===== config.mk =====
export PLATFORM = ihp-sg13g2
export DESIGN_NAME = alu_iter_flat
export DESIGN_NICKNAME = d
export VERILOG_FILES = /design/src/rtl/alu_iter_if.sv /design/src/rtl/alu_iter.sv /design/src/flat_wrapper.sv
export SDC_FILE = /design/constraint.sdc
export NUM_CORES = 1
export LEC_CHECK = 0
export BUFFER_PORTS_ARGS = -buffer_cell sg13g2_buf_2
export CAP_MARGIN = 20
export CORE_MARGIN = 22
export CORE_UTILIZATION = 45
export CTS_BUF_LIST = sg13g2_buf_4
export DETAILED_ROUTE_END_ITERATION = 10
export HOLD_SLACK_MARGIN = 0.12
export PLACE_DENSITY = 0.68
export REMOVE_ABC_BUFFERS = 1
export SYNTH_ARGS = -nofsm -noshare
export SYNTH_HDL_FRONTEND = slang
export SYNTH_SLANG_ARGS = --single-unit

===== constraint.sdc =====
create_clock -name clk -period 5.9 [get_ports clk]
set_clock_uncertainty 0.05 [all_clocks]
set_input_delay 1.77 -clock clk [delete_from_list [all_inputs] [get_ports clk]]
set_output_delay 1.77 -clock clk [all_outputs]
set_load 0.02 [all_outputs]

===== src/rtl/alu_iter_if.sv =====
// alu_iter_if: operation request/response bundle between the control stage and alu_iter
//   master: start, op, a, b, shamt out; result, zero, busy, done, div_by_zero, hi in
//   slave:  the reverse (used by alu_iter)
interface alu_iter_if #(parameter int W = 32, parameter int SHW = 5);
    logic           start;
    logic [2:0]     op;
    logic [W-1:0]   a;
    logic [W-1:0]   b;
    logic [SHW-1:0] shamt;
    logic [W-1:0]   result;
    logic           zero;
    logic           busy;
    logic           done;
    logic           div_by_zero;
    logic [W-1:0]   hi;
    modport master (output start, op, a, b, shamt, input result, zero, busy, done, div_by_zero, hi);
    modport slave (input start, op, a, b, shamt, output result, zero, busy, done, div_by_zero, hi);
endinterface


===== src/rtl/alu_iter.sv =====
// alu_iter: execution ALU, single-cycle ADD/SUB/OR/AND/SLT/SLL, W-cycle shift-add MULT and restoring DIV
//   clk, rst (async, active-high); bus (alu_iter_if.slave): start/op/a/b/shamt in,
//   result/zero/busy/done/div_by_zero/hi out. Define ALU_ITER_HILO_EN to expose hi (upper product / remainder).
module alu_iter #(
    parameter int W   = 32,
    parameter int SHW = 5
) (
    input  logic clk,
    input  logic rst,
    alu_iter_if.slave bus
);
    localparam int CW = $clog2(W);
    localparam logic [2:0] OP_ADD = 3'b000, OP_SUB = 3'b001, OP_MUL = 3'b010, OP_DIV = 3'b011;
    localparam logic [2:0] OP_OR = 3'b100, OP_AND = 3'b101, OP_SLT = 3'b110, OP_SLL = 3'b111;
    typedef enum logic [1:0] {IDLE, RUN, FIN} state_t;
    state_t       state;
    logic [CW-1:0] cnt;
    logic [2*W-1:0] acc;
    logic [W-1:0] dvsr;
    logic         is_div;
    logic [W:0]   sum, shf, dif;
    logic [2*W-1:0] step;
    logic [W-1:0] quick;
    logic         multi, fin_run, fin_quick;
    // acc holds {product high, multiplier} for MULT and {remainder, dividend/quotient} for DIV
    always_comb begin
        sum  = {1'b0, acc[2*W-1:W]} + (acc[0] ? {1'b0, dvsr} : '0);
        shf  = acc[2*W-1:W-1];
        dif  = shf - {1'b0, dvsr};
        step = is_div ? (dif[W] ? {shf[W-1:0], acc[W-2:0], 1'b0} : {dif[W-1:0], acc[W-2:0], 1'b1})
                      : {sum, acc[W-1:1]};
        // anything not listed falls to all ones, which is exactly the DIV-by-zero result
        quick = bus.op == OP_ADD ? bus.a + bus.b :
                bus.op == OP_SUB ? bus.a - bus.b :
                bus.op == OP_OR  ? bus.a | bus.b :
                bus.op == OP_AND ? bus.a & bus.b :
                bus.op == OP_SLT ? {{(W-1){1'b0}}, $signed(bus.a) < $signed(bus.b)} :
                bus.op == OP_SLL ? (32'(bus.shamt) >= W ? '0 : bus.b << bus.shamt) : '1;
        multi     = bus.op == OP_MUL || (bus.op == OP_DIV && bus.b != '0);
        fin_run   = state == RUN && cnt == '0;
        fin_quick = state != RUN && bus.start && !multi;
    end
    always_ff @(posedge clk or posedge rst) begin
        if (rst) begin
            state           <= IDLE;
            cnt             <= '0;
            acc             <= '0;
            dvsr            <= '0;
            is_div          <= 1'b0;
            bus.result      <= '0;
            bus.zero        <= 1'b0;
            bus.busy        <= 1'b0;
            bus.done        <= 1'b0;
            bus.div_by_zero <= 1'b0;
        end else if (state == RUN) begin
            acc <= step;
            cnt <= cnt - 1'b1;
            if (fin_run) begin
                bus.result      <= step[W-1:0];
                bus.zero        <= step[W-1:0] == '0;
                bus.div_by_zero <= 1'b0;
                bus.busy        <= 1'b0;
                bus.done        <= 1'b1;
                state           <= FIN;
            end
        end else if (bus.start && multi) begin
            is_div   <= bus.op == OP_DIV;
            dvsr     <= bus.op == OP_DIV ? bus.b : bus.a;
            acc      <= {{W{1'b0}}, bus.op == OP_DIV ? bus.a : bus.b};
            cnt      <= CW'(W - 1);
            bus.busy <= 1'b1;
            bus.done <= 1'b0;
            state    <= RUN;
        end else if (bus.start) begin
            bus.result      <= quick;
            bus.zero        <= quick == '0;
            bus.div_by_zero <= bus.op == OP_DIV;
            bus.done        <= 1'b1;
            state           <= FIN;
        end else begin
            bus.done <= 1'b0;
            state    <= IDLE;
        end
    end
`ifdef ALU_ITER_HILO_EN
    logic [W-1:0] hi_q;
    // single-cycle completions clear hi, except DIV by zero which reports the dividend
    always_ff @(posedge clk or posedge rst) begin
        if (rst) hi_q <= '0;
        else if (fin_run) hi_q <= step[2*W-1:W];
        else if (fin_quick) hi_q <= bus.op == OP_DIV ? bus.a : '0;
    end
    assign bus.hi = hi_q;
`else
    assign bus.hi = '0;
`endif
endmodule


===== src/flat_wrapper.sv =====
// flat-port wrapper written by rule: the top's interface ports become plain ports
module alu_iter_flat 
#(
    parameter int W   = 32,
    parameter int SHW = 5
)
  (clk, rst, bus_start, bus_op, bus_a, bus_b, bus_shamt, bus_result, bus_zero, bus_busy, bus_done, bus_div_by_zero, bus_hi);
  alu_iter_if #(.W(W), .SHW(SHW)) bus_i ();
  input  logic clk;
  input  logic rst;
  input wire logic [$bits(bus_i.start)-1:0] bus_start;
  input wire logic [$bits(bus_i.op)-1:0] bus_op;
  input wire logic [$bits(bus_i.a)-1:0] bus_a;
  input wire logic [$bits(bus_i.b)-1:0] bus_b;
  input wire logic [$bits(bus_i.shamt)-1:0] bus_shamt;
  output wire logic [$bits(bus_i.result)-1:0] bus_result;
  output wire logic [$bits(bus_i.zero)-1:0] bus_zero;
  output wire logic [$bits(bus_i.busy)-1:0] bus_busy;
  output wire logic [$bits(bus_i.done)-1:0] bus_done;
  output wire logic [$bits(bus_i.div_by_zero)-1:0] bus_div_by_zero;
  output wire logic [$bits(bus_i.hi)-1:0] bus_hi;
  assign bus_i.start = bus_start;
  assign bus_i.op = bus_op;
  assign bus_i.a = bus_a;
  assign bus_i.b = bus_b;
  assign bus_i.shamt = bus_shamt;
  assign bus_result = bus_i.result;
  assign bus_zero = bus_i.zero;
  assign bus_busy = bus_i.busy;
  assign bus_done = bus_i.done;
  assign bus_div_by_zero = bus_i.div_by_zero;
  assign bus_hi = bus_i.hi;
  alu_iter #(.W(W), .SHW(SHW)) u_core (.clk(clk), .rst(rst), .bus(bus_i));
endmodule

==> results of run 1 <==
==> final cells by class <==
class | instances | area share (%)
tie cells | 32 | 0.7063
clock inverters | 11 | 0.1821
repair buffers | 389 | 9.193
inverters | 86 | 1.451
multi-input cells | 2150 | 65.60
clock buffers | 49 | 2.163
flip-flops and latches | 139 | 20.71
==> state kept, by name, summed over array words and instances (netlist names) <==
register / cells
u_core.dvsr: 32
u_core.is_div: 1
u_core.bus.div_by_zero: 1
u_core.bus.zero: 1
u_core.bus.busy: 1
u_core.acc: 64
u_core.bus.result: 32
u_core.cnt: 5
u_core.state: 2
==> worst max-delay path by stage <==
stage,start,endpoint,slack [ns]
final,bus_a[0],u_core.bus.zero,1.37
after global routing,bus_a[0],u_core.bus.zero,1.29
after CTS,bus_a[0],u_core.bus.zero,1.53
after detailed placement,bus_a[0],u_core.bus.zero,1.11
after global placement,bus_b[30],u_core.bus.zero,1.12
after floorplan,bus_b[15],u_core.bus.zero,-0.47
==> per-stage QoR <==
| step | util [%] | setup TNS (ns) |
|---|---|---|
| floorplan | - | -3.412 |
| global placement | 45.47 | 0 |
| detailed placement | 45.47 | 0 |
| CTS | 46.56 | 0 |
| global route | 46.56 | 0 |
| finish | 46.56 | 0 |
==> worst min-delay path, delay by kind of cell, from the launching register on <==
family / cells / cell delay (ns)
AND/OR/NAND/NOR: 1 / 0.04
flip-flops: 1 / 0.18
AO/OA/AOI/OAI: 1 / 0.04
==> logic make-up after synthesis <==
logic type	share of synthesized area, %
simple gates	27.21
compound gates	25.64
buf+inv	11.50
xor+xnor	7.649
flops	21.23
mux	6.749
other cells	0.02263
==> cell usage after synthesis (all sizes together) (57+ instances only) <==
| master | instances |
|---|---|
| buf | 382 |
| inv | 86 |
| o21ai | 336 |
| xnor2 | 121 |
| nor3 | 57 |
| nand3 | 86 |
| dfrbpq | 139 |
| nor2 | 253 |
| nand2 | 312 |
| a21oi | 295 |
| a21o | 72 |
| and2 | 65 |
| a22oi | 70 |
| nand2b | 82 |
| mux2 | 113 |
==> power breakdown <==
group	internal [W]	switching [W]
sequential	0.00168	0.000237
clock	0.000308	0.000260
combinational	0.000897	0.00133
total	0.00289	0.00183
==> routing by layer <==
layer   GRT usage (%)  vias up  part of all wire, %
Metal5              0        -                 0.21
Metal4          1.394       28                  9.4
Metal3          17.49     1074                   43
Metal2          27.99     9280                   47
Metal1              -     9603                    -
==> metrics.txt, run 1 <==
# TYPE chip_impl_metric gauge
chip_impl_metric{name="final.hold.worst_slack",unit="ns"} 0.2346
chip_impl_info{name="mostFrequentLayoutCells",value="sg13g2_o21ai_1, sg13g2_nand2_1, sg13g2_a21oi_1, sg13g2_buf_1, sg13g2_nor2_1"} 1
chip_impl_metric{name="totalPowerFinal",unit="W"} 0.004717
chip_impl_info{name="criticalPathCategory",value="in2reg"} 1
chip_impl_metric{name="synth_cells",unit=""} 2758
chip_impl_info{name="run_status",value="finished, violations left"} 1
chip_impl_metric{name="timing.final.crit_period",unit="ns"} 4.530
chip_impl_metric{name="tightestPinTransition",unit="ns"} 0.5993
chip_impl_metric{name="final_area",unit="um2"} 32880
chip_impl_metric{name="detail_route.wl_per_cell",unit="um"} 30.52
chip_impl_metric{name="grt_remaining_overflow",unit=""} 0
chip_impl_metric{name="drv_cap",unit=""} 0
chip_impl_metric{name="worstPathArrival",unit="ns"} 4.76
chip_impl_info{name="crit_path_frequent_cell",value="sg13g2_o21ai_1"} 1
chip_impl_metric{name="tapcell.inserted",unit=""} 0
chip_impl_metric{name="synth_top_area_share",unit="%"} 21.23
chip_impl_info{name="synth_top_cells_by_area",value="sg13g2_dfrbpq_1, sg13g2_o21ai_1, sg13g2_a21oi_1"} 1
chip_impl_metric{name="period_share",unit="%"} 76.78
chip_impl_metric{name="clk_path_buf_depth",unit=""} 3
chip_impl_info{name="cts.root.buffer_cell",value="sg13g2_buf_4"} 1
chip_impl_metric{name="yosys.cell_types.count",unit=""} 40
chip_impl_metric{name="worst_path_largest_cell_delay",unit="ns"} 0.35
chip_impl_metric{name="gpl.final_weighted_congestion",unit=""} 0.5558
chip_impl_metric{name="dpl-instance-area",unit="um2"} 32110
chip_impl_info{name="synth_top_area_cell",value="sg13g2_dfrbpq_1"} 1
chip_impl_metric{name="synth-warning-count",unit=""} 1
chip_impl_metric{name="placement.io_buffers",unit=""} 110
chip_impl_metric{name="cp_max_fo",unit=""} 7
chip_impl_info{name="crit_path_cell_trace",value="buf_2, a21oi_1, o21ai_1, a221oi_1, o21ai_1, a21o_1, a221oi_1, nor4_2, o21ai_1, nand3_1, nand3_1, o21ai_1, o21ai_1, xnor2_1, o21ai_1, and4_1, a21o_1"} 1
chip_impl_metric{name="finalSetupViolations",unit=""} 0
chip_impl_metric{name="area_occupied_by_multi_input_gates",unit="um2"} 21570
chip_impl_metric{name="post_synthesis_to_final_layout_area_growth",unit="%"} 2.517
chip_impl_info{name="failed_checks",value="max-fanout violations"} 1
chip_impl_metric{name="drv_fanout",unit=""} 1
chip_impl_info{name="worstHoldPathType",value="reg2reg"} 1
chip_impl_info{name="rsz0062_at_grt",value="false"} 1
chip_impl_metric{name="p_leak",unit="nW"} 2465
chip_impl_info{name="cp-start-kind",value="primary input"} 1
chip_impl_metric{name="worst_skew_pair.late_latency",unit="ns"} 0.41
chip_impl_metric{name="dr_wl_metal3",unit="um"} 37660
chip_impl_metric{name="dr.first_iter.drc_count",unit=""} 1704
chip_impl_metric{name="final_wl",unit="um"} 87180
chip_impl_metric{name="finish.net_count",unit=""} 2922
chip_impl_metric{name="ctsHoldBuffers",unit=""} 0
chip_impl_metric{name="avgSynthCellArea",unit="um2"} 11.63
chip_impl_metric{name="via_count_of_the_first_global_routing_pass",unit=""} 18855
chip_impl_metric{name="clk_pin_slew",unit="ns"} 0.04
chip_impl_metric{name="number_of_buffers_created_by_cts",unit=""} 49
chip_impl_metric{name="design.core.area",unit="um2"} 70620
chip_impl_info{name="crit-reg2reg-launch",value="u_core.acc[31]"} 1
chip_impl_metric{name="worstPathRequired",unit="ns"} 6.13
chip_impl_info{name="critPathCaptureType",value="flop"} 1
chip_impl_metric{name="seq_area",unit="um2"} 6809
chip_impl_metric{name="place.detailed.hpwl",unit="um"} 72260
chip_impl_info{name="tritoncts",value="built"} 1
chip_impl_info{name="mostFrequentLayoutCell",value="sg13g2_o21ai_1"} 1
chip_impl_metric{name="slew-limit-headroom",unit="%"} 76.10
chip_impl_metric{name="buffer_and_inverter_count_on_the_worst_path",unit=""} 1
chip_impl_metric{name="cell_count_post_placement",unit=""} 2796
chip_impl_metric{name="fmax",unit="MHz"} 220.8
chip_impl_info{name="crit_path_top_delay_cell",value="sg13g2_nor4_2"} 1
chip_impl_metric{name="floorplan.die_area",unit="um2"} 96710
chip_impl_info{name="min_to",value="u_core.bus.result[11]"} 1
chip_impl_metric{name="diodes",unit=""} 0
chip_impl_metric{name="post_cts_resize_count",unit=""} 0
chip_impl_metric{name="share_of_post_route_cells_with_drive_strength_above_1",unit="%"} 6.127
chip_impl_metric{name="grt_pass1_wl",unit="um"} 131300
chip_impl_metric{name="htree_num_levels",unit=""} 5
chip_impl_info{name="startpoint_of_the_lowest_slack_hold_path",value="u_core.bus.result[11]"} 1
chip_impl_metric{name="yosys_register_bits",unit=""} 139
chip_impl_metric{name="drt.antenna.violating_nets",unit=""} 0
chip_impl_metric{name="groute.usage.overall",unit="%"} 11.41
chip_impl_metric{name="route.detailed.drc",unit=""} 0
chip_impl_metric{name="place_ws",unit="ns"} 1.109
chip_impl_metric{name="clock_sinks",unit=""} 139
chip_impl_metric{name="postCtsSetupBuffers",unit=""} 0
chip_impl_info{name="ys_dominant_reg_cell",value="sg13g2_dfrbpq_1"} 1
chip_impl_metric{name="vias_per_cell",unit=""} 6.998
chip_impl_metric{name="grt_max_degree",unit=""} 17
chip_impl_metric{name="dr_total_vias",unit=""} 19985
chip_impl_metric{name="chipHeight",unit="um"} 311.0
chip_impl_metric{name="die-width",unit="um"} 311.0
chip_impl_metric{name="metal4_wirelength",unit="um"} 8152
chip_impl_metric{name="post_synth_instance_area",unit="um2"} 32070
chip_impl_metric{name="r2r_setup_slack",unit="ns"} 2.03
chip_impl_metric{name="fin_cells",unit=""} 2856
chip_impl_info{name="crit_family",value="compound AO/OA/AOI/OAI gates"} 1
chip_impl_metric{name="ys_seq_area_share",unit="%"} 21.23
chip_impl_metric{name="worstRegToRegCells",unit=""} 17
chip_impl_metric{name="holdPathStages",unit=""} 2
chip_impl_metric{name="max-vdd-ir-drop",unit="V"} 0.002576
chip_impl_metric{name="floorplan.io_pins",unit=""} 143
chip_impl_metric{name="antenna_violations_before_repair",unit=""} 0
chip_impl_metric{name="worst_slack",unit="ns"} 1.370
chip_impl_metric{name="route.layer.metal2.wl",unit="um"} 41170
chip_impl_metric{name="path_depth",unit=""} 17
chip_impl_metric{name="cellPowerDensity",unit="nW/um2"} 143.5
chip_impl_metric{name="detailedRoute.firstPassIterationCount",unit=""} 5
chip_impl_metric{name="n_fill_cell",unit=""} 4471
chip_impl_metric{name="timing.final.max_slew_violations",unit=""} 0
chip_impl_metric{name="start_util",unit="%"} 45.42
chip_impl_metric{name="num_rows",unit=""} 70
chip_impl_info{name="regToRegEndpoint",value="u_core.acc[35]"} 1
chip_impl_metric{name="finalHoldViolCount",unit=""} 0
Power figures use the tool's default switching activity.
==> inputs of run 2 (changes only) <==
clock period = 4.7 ns   (was 5.9 ns; I/O delays follow)
==> metrics.txt, run 2 (same netlist as run 1, synthesis figures left out) <==
# TYPE chip_impl_metric gauge
chip_impl_metric{name="clk_path_buf_depth",unit=""} 3
chip_impl_metric{name="vias_per_cell",unit=""} 6.917
chip_impl_metric{name="fmax",unit="MHz"} 242.2
chip_impl_metric{name="cellPowerDensity",unit="nW/um2"} 179.7
chip_impl_metric{name="die-width",unit="um"} 311.0
chip_impl_metric{name="antenna_violations_before_repair",unit=""} 1
chip_impl_metric{name="worstPathRequired",unit="ns"} 4.93
chip_impl_metric{name="finalSetupViolations",unit=""} 0
chip_impl_info{name="tritoncts",value="built"} 1
chip_impl_metric{name="grt_max_degree",unit=""} 17
chip_impl_metric{name="fin_cells",unit=""} 2865
chip_impl_metric{name="tapcell.inserted",unit=""} 0
chip_impl_metric{name="floorplan.die_area",unit="um2"} 96710
chip_impl_info{name="run_status",value="finished, violations left"} 1
chip_impl_metric{name="finalHoldViolCount",unit=""} 0
chip_impl_metric{name="detailedRoute.firstPassIterationCount",unit=""} 5
chip_impl_metric{name="r2r_setup_slack",unit="ns"} 0.91
chip_impl_info{name="mostFrequentLayoutCells",value="sg13g2_o21ai_1, sg13g2_nand2_1, sg13g2_a21oi_1, sg13g2_buf_1, sg13g2_nor2_1"} 1
chip_impl_metric{name="drv_cap",unit=""} 0
chip_impl_info{name="cts.root.buffer_cell",value="sg13g2_buf_4"} 1
chip_impl_metric{name="drt.antenna.violating_nets",unit=""} 0
chip_impl_metric{name="place.detailed.hpwl",unit="um"} 72050
chip_impl_info{name="rsz0062_at_grt",value="false"} 1
chip_impl_metric{name="dr_total_vias",unit=""} 19817
chip_impl_metric{name="cell_count_post_placement",unit=""} 2805
chip_impl_info{name="criticalPathCategory",value="in2reg"} 1
chip_impl_metric{name="final.hold.worst_slack",unit="ns"} 0.2332
chip_impl_info{name="regMostFlops",value="u_core.acc"} 1
chip_impl_metric{name="num_rows",unit=""} 70
chip_impl_metric{name="htree_num_levels",unit=""} 5
chip_impl_metric{name="worst_slack",unit="ns"} 0.5716
chip_impl_metric{name="tightestPinTransition",unit="ns"} 0.6054
chip_impl_metric{name="clock_sinks",unit=""} 139
chip_impl_metric{name="timing.final.max_slew_violations",unit=""} 0
chip_impl_info{name="crit_family",value="simple AND/OR/NAND/NOR gates"} 1
chip_impl_metric{name="route.detailed.drc",unit=""} 0
chip_impl_info{name="top_regs",value="u_core.acc x64, u_core.bus.result x32, u_core.dvsr x32"} 1
chip_impl_metric{name="worst_path_largest_cell_delay",unit="ns"} 0.35
chip_impl_metric{name="ctsHoldBuffers",unit=""} 0
chip_impl_metric{name="timing.final.crit_period",unit="ns"} 4.128
chip_impl_metric{name="worst_skew_pair.late_latency",unit="ns"} 0.40
chip_impl_metric{name="post_synthesis_to_final_layout_area_growth",unit="%"} 2.743
chip_impl_metric{name="totalPowerFinal",unit="W"} 0.005922
chip_impl_metric{name="groute.usage.overall",unit="%"} 11.31
chip_impl_metric{name="largest_register_ffs",unit=""} 64
chip_impl_metric{name="start_util",unit="%"} 45.42
chip_impl_info{name="crit_path_top_delay_cell",value="sg13g2_a221oi_1"} 1
chip_impl_info{name="worstHoldPathType",value="reg2reg"} 1
chip_impl_metric{name="finish.net_count",unit=""} 2931
chip_impl_metric{name="dpl-instance-area",unit="um2"} 32180
chip_impl_info{name="crit_path_cell_trace",value="buf_2, nor2b_1, a21o_1, a221oi_1, o21ai_1, a221oi_1, o21ai_1, and4_1, nor2_1, o21ai_1, nand2_1, nand3_1, nor4_1, and4_1, and4_1, a21o_1"} 1
chip_impl_metric{name="floorplan.io_pins",unit=""} 143
chip_impl_metric{name="post_cts_resize_count",unit=""} 0
chip_impl_metric{name="cp_max_fo",unit=""} 7
chip_impl_metric{name="final_wl",unit="um"} 86420
chip_impl_metric{name="final_area",unit="um2"} 32950
chip_impl_metric{name="chipHeight",unit="um"} 311.0
chip_impl_metric{name="number_of_buffers_created_by_cts",unit=""} 49
chip_impl_metric{name="slew-limit-headroom",unit="%"} 75.85
chip_impl_metric{name="period_share",unit="%"} 87.84
chip_impl_metric{name="worstPathArrival",unit="ns"} 4.36
chip_impl_metric{name="p_leak",unit="nW"} 2458
chip_impl_metric{name="max-vdd-ir-drop",unit="V"} 0.003759
chip_impl_info{name="cp-start-kind",value="primary input"} 1
chip_impl_metric{name="grt_remaining_overflow",unit=""} 0
chip_impl_metric{name="diodes",unit=""} 0
chip_impl_info{name="critPathCaptureType",value="flop"} 1
chip_impl_metric{name="design.core.area",unit="um2"} 70620
chip_impl_metric{name="gpl.final_weighted_congestion",unit=""} 0.5462
chip_impl_metric{name="place_ws",unit="ns"} 0.2667
chip_impl_metric{name="buffer_and_inverter_count_on_the_worst_path",unit=""} 1
chip_impl_metric{name="dr.first_iter.drc_count",unit=""} 1581
chip_impl_metric{name="grt_pass1_wl",unit="um"} 130000
chip_impl_metric{name="postCtsSetupBuffers",unit=""} 0
chip_impl_metric{name="placement.io_buffers",unit=""} 110
chip_impl_info{name="mostFrequentLayoutCell",value="sg13g2_o21ai_1"} 1
chip_impl_metric{name="clk_pin_slew",unit="ns"} 0.04
chip_impl_metric{name="share_of_post_route_cells_with_drive_strength_above_1",unit="%"} 6.248
chip_impl_metric{name="detail_route.wl_per_cell",unit="um"} 30.16
chip_impl_metric{name="drv_fanout",unit=""} 1
chip_impl_metric{name="via_count_of_the_first_global_routing_pass",unit=""} 18815
chip_impl_info{name="failed_checks",value="max-fanout violations"} 1
==> run 2: cell count changes in the layout (fill, tap and decap cells not counted) <==
cell / previous run / this run
sg13g2_buf_1: 279 / 284
sg13g2_buf_2: 110 / 114
==> run 2: final cells by class <==
class	count	area, um2
tie cells	32	232.2
inverters	86	477.2
multi-input cells	2150	21570
repair buffers	398	3095
clock buffers	49	711.2
flip-flops and latches	139	6809
clock inverters	11	59.88
fillers	4521	37660
==> run 2: layer usage <==
layer	wire, um	global-route usage [%]	part of all wire [%]
Metal5	88	0	0.10
Metal4	6985	0.8708	8.1
Metal3	37910	17.65	44
Metal2	41440	27.86	48
==> run 2: worst register-to-register path: stages (launching register included) <==
cell,delay [ns]
sg13g2_dfrbpq_1,0.24
sg13g2_nor2b_2,0.14
sg13g2_a221oi_1,0.26
sg13g2_or3_1,0.20
sg13g2_a21oi_2,0.10
sg13g2_a221oi_1,0.39
sg13g2_a221oi_1,0.23
sg13g2_nor4_2,0.20
sg13g2_a221oi_1,0.22
sg13g2_a221oi_1,0.24
sg13g2_or4_1,0.18
sg13g2_a221oi_1,0.10
sg13g2_o21ai_1,0.31
sg13g2_nand2_1,0.27
sg13g2_buf_1,0.19
sg13g2_mux2_1,0.16
sg13g2_a21oi_1,0.08
sg13g2_o21ai_1,0.10
==> run 2: path summary, 6_finish.rpt <==
path,start,endpoint,cells after the start
max in group asynchronous,rst,u_core.acc[18],6
setup reg to reg,u_core.dvsr[0],u_core.acc[44],17
hold / removal,u_core.bus.result[6],u_core.bus.result[6],2
setup / recovery,bus_a[0],u_core.bus.zero,16
min in group asynchronous,rst,u_core.cnt[0],3
hold reg to reg,u_core.bus.result[6],u_core.bus.result[6],2
==> run 2: where the power goes <==
part | switching (W) | internal [W] | total, W
Combinational | 0.00166 | 0.00113 | 0.00279
Sequential | 0.000298 | 0.00211 | 0.00241
Clock | 0.000339 | 0.000387 | 0.000729
Total | 0.00230 | 0.00362 | 0.00592
==> run 2: metrics by stage <==
stage,util [%],TNS [ns]
after floorplan,-,-36.71
after global placement,45.58,0
after detailed placement,45.58,0
after CTS,46.67,0
after global routing,46.67,0
final,46.67,0
==> inputs of run 3 (changes only) <==
CELL_PAD_IN_SITES_DETAIL_PLACEMENT = 0   (was unset)
CELL_PAD_IN_SITES_GLOBAL_PLACEMENT = 1   (was unset)
CORE_UTILIZATION = 35   (was 45)
PLACE_DENSITY = 0.7   (was 0.68)
==> metrics.txt, run 3 (same netlist as run 1, synthesis figures left out) <==
# TYPE chip_impl_metric gauge
chip_impl_info{name="worst_setup_path_startpoint",value="u_core.acc[36]"} 1
chip_impl_metric{name="die-width",unit="um"} 346.7
chip_impl_metric{name="diodes",unit=""} 0
chip_impl_metric{name="final_area",unit="um2"} 32960
chip_impl_metric{name="number_of_buffers_created_by_cts",unit=""} 49
chip_impl_metric{name="buffer_and_inverter_count_on_the_worst_path",unit=""} 3
chip_impl_metric{name="drv_fanout",unit=""} 1
chip_impl_metric{name="start_util",unit="%"} 35.52
chip_impl_metric{name="timing.final.crit_period",unit="ns"} 4.054
chip_impl_metric{name="ctsHoldBuffers",unit=""} 0
chip_impl_metric{name="grt_pass1_wl",unit="um"} 138300
chip_impl_metric{name="route.detailed.drc",unit=""} 0
chip_impl_metric{name="gpl.final_weighted_congestion",unit=""} 0.5228
chip_impl_metric{name="share_of_post_route_cells_with_drive_strength_above_1",unit="%"} 6.211
chip_impl_info{name="crit_path_cell_trace",value="buf_1, nor2b_1, a221oi_1, nor4_1, nor3_1, a221oi_1, a221oi_1, nor4_2, a221oi_1, a221oi_1, or4_1, a221oi_1, o21ai_1, and2_2, buf_1, buf_1, or3_1, nand3_1, a21o_1"} 1
chip_impl_metric{name="area_occupied_by_multi_input_gates",unit="um2"} 21570
chip_impl_metric{name="clk_pin_slew",unit="ns"} 0.05
chip_impl_metric{name="n_fill_cell",unit=""} 6190
chip_impl_metric{name="tapcell.inserted",unit=""} 0
chip_impl_metric{name="tightestPinTransition",unit="ns"} 0.5769
chip_impl_metric{name="finish.net_count",unit=""} 2932
chip_impl_metric{name="grt_remaining_overflow",unit=""} 0
chip_impl_info{name="highest-signal-layer",value="Metal5"} 1
chip_impl_metric{name="detailedRoute.firstPassIterationCount",unit=""} 5
chip_impl_metric{name="post_cts_resize_count",unit=""} 0
chip_impl_info{name="startpoint_of_the_lowest_slack_hold_path",value="u_core.bus.result[14]"} 1
chip_impl_info{name="cp-start-kind",value="flop"} 1
chip_impl_metric{name="finalSetupViolations",unit=""} 0
chip_impl_info{name="crit_path_frequent_cell",value="sg13g2_a221oi_1"} 1
chip_impl_metric{name="dr_wl_metal3",unit="um"} 41250
chip_impl_metric{name="seq_area",unit="um2"} 6809
chip_impl_metric{name="worstRegToRegCells",unit=""} 19
chip_impl_metric{name="dpl-instance-area",unit="um2"} 32190
chip_impl_metric{name="max-vdd-ir-drop",unit="V"} 0.005472
chip_impl_metric{name="cell_count_post_placement",unit=""} 2806
chip_impl_metric{name="floorplan.die_area",unit="um2"} 120200
chip_impl_metric{name="drt.antenna.violating_nets",unit=""} 0
chip_impl_info{name="mostFrequentLayoutCell",value="sg13g2_o21ai_1"} 1
chip_impl_metric{name="post_synthesis_to_final_layout_area_growth",unit="%"} 2.761
chip_impl_metric{name="final.hold.worst_slack",unit="ns"} 0.2304
chip_impl_metric{name="antenna_violations_before_repair",unit=""} 0
chip_impl_metric{name="groute.usage.overall",unit="%"} 9.766
chip_impl_info{name="crit_path_top_delay_cell",value="sg13g2_a221oi_1"} 1
chip_impl_metric{name="design.core.area",unit="um2"} 90300
chip_impl_info{name="crit-reg2reg-launch",value="u_core.acc[36]"} 1
chip_impl_metric{name="via_count_of_the_first_global_routing_pass",unit=""} 19203
chip_impl_metric{name="p_leak",unit="nW"} 3659
chip_impl_metric{name="path_depth",unit=""} 19
chip_impl_metric{name="period_share",unit="%"} 86.26
chip_impl_info{name="cts.root.buffer_cell",value="sg13g2_buf_4"} 1
chip_impl_info{name="failed_checks",value="max-fanout violations"} 1
chip_impl_metric{name="worst_skew_pair.late_latency",unit="ns"} 0.41
chip_impl_info{name="criticalPathCategory",value="reg2reg"} 1
chip_impl_metric{name="drv_cap",unit=""} 0
chip_impl_info{name="run_status",value="finished, violations left"} 1
chip_impl_metric{name="route.layer.metal2.wl",unit="um"} 44820
chip_impl_metric{name="place.detailed.hpwl",unit="um"} 77740
chip_impl_metric{name="num_rows",unit=""} 79
chip_impl_info{name="rsz0062_at_grt",value="false"} 1
chip_impl_metric{name="placement.io_buffers",unit=""} 110
chip_impl_info{name="crit_family",value="compound AO/OA/AOI/OAI gates"} 1
chip_impl_metric{name="timing.final.max_slew_violations",unit=""} 0
chip_impl_info{name="top_regs",value="u_core.acc x64, u_core.bus.result x32, u_core.dvsr x32"} 1
chip_impl_metric{name="largest_register_ffs",unit=""} 64
chip_impl_metric{name="grt_max_degree",unit=""} 17
chip_impl_info{name="critPathCaptureType",value="flop"} 1
chip_impl_metric{name="postCtsSetupBuffers",unit=""} 0
chip_impl_metric{name="dr_total_vias",unit=""} 19728
chip_impl_metric{name="r2r_setup_slack",unit="ns"} 0.65
chip_impl_metric{name="chipHeight",unit="um"} 346.7
chip_impl_info{name="tritoncts",value="built"} 1
chip_impl_info{name="worstHoldPathType",value="reg2reg"} 1
chip_impl_metric{name="slew-limit-headroom",unit="%"} 76.99
chip_impl_metric{name="finalHoldViolCount",unit=""} 0
chip_impl_info{name="regMostFlops",value="u_core.acc"} 1
chip_impl_metric{name="fin_cells",unit=""} 2866
chip_impl_info{name="regToRegEndpoint",value="u_core.acc[35]"} 1
chip_impl_metric{name="vias_per_cell",unit=""} 6.883
chip_impl_metric{name="clk_path_buf_depth",unit=""} 3
chip_impl_metric{name="worstPathArrival",unit="ns"} 4.30
chip_impl_metric{name="detail_route.wl_per_cell",unit="um"} 32.40
chip_impl_metric{name="fmax",unit="MHz"} 246.7
chip_impl_metric{name="cp_max_fo",unit=""} 8
chip_impl_metric{name="metal4_wirelength",unit="um"} 6748
chip_impl_metric{name="worstPathRequired",unit="ns"} 4.95
chip_impl_metric{name="clock_sinks",unit=""} 139
chip_impl_metric{name="floorplan.io_pins",unit=""} 143
chip_impl_metric{name="final_wl",unit="um"} 92850
chip_impl_metric{name="dr.first_iter.drc_count",unit=""} 1485
chip_impl_info{name="setup.worst_path.end",value="u_core.acc[35]"} 1
chip_impl_metric{name="cellPowerDensity",unit="nW/um2"} 181.0
chip_impl_info{name="mostFrequentLayoutCells",value="sg13g2_o21ai_1, sg13g2_nand2_1, sg13g2_a21oi_1, sg13g2_buf_1, sg13g2_nor2_1"} 1
chip_impl_metric{name="htree_num_levels",unit=""} 5
chip_impl_metric{name="worst_path_largest_cell_delay",unit="ns"} 0.39
run 3: worst min-delay path, cell delays in order (launching register included):
cell and delay (ns):
sg13g2_dfrbpq_1 0.18, sg13g2_nand2_1 0.03, sg13g2_o21ai_1 0.04
run 3: final cells by class:
cell class / count / area share [%]
multi-input cells: 2150 / 65.44
repair buffers: 399 / 9.408
flip-flops and latches: 139 / 20.66
tie cells: 32 / 0.7046
inverters: 86 / 1.448
clock inverters: 11 / 0.1817
clock buffers: 49 / 2.158
run 3: how the worst min path moves through the flow:
stage	end	slack, ns	cells after the start
finish	u_core.bus.result[14]	0.23	2
global route	u_core.bus.result[11]	0.25	2
CTS	u_core.bus.result[14]	0.24	2
detailed placement	u_core.bus.result[14]	0.23	2
global placement	u_core.cnt[2]	0.22	1
floorplan	u_core.cnt[2]	0.21	1
run 3: report_power, final:
part	internal (W)	total, W	switching, W
Clock	0.000388	0.000732	0.000342
Combinational	0.00113	0.00282	0.00169
Sequential	0.00211	0.00242	0.000307
Total	0.00362	0.00597	0.00234
run 3: stage by stage:
step | utilization (%) | total power, W | setup slack, ns | setup TNS, ns
2_1_floorplan | - | 0.004278 | -1.315 | -36.71
3_3_place_gp | 35.65 | 0.005166 | 0.4289 | 0
3_5_place_dp | 35.65 | 0.005214 | 0.3684 | 0
4_1_cts | 36.50 | 0.005946 | 0.6639 | 0
5_1_grt | 36.50 | 0.006357 | 0.3047 | 0
6_report | 36.50 | 0.005967 | 0.6458 | 0
run 3: per-layer routing:
layer | global-route usage, % | vias to the layer above
Metal1 | - | 9614
Metal2 | 23.73 | 9278
Metal3 | 15.51 | 828
Metal4 | 0.7178 | 8
Metal5 | 0 | -
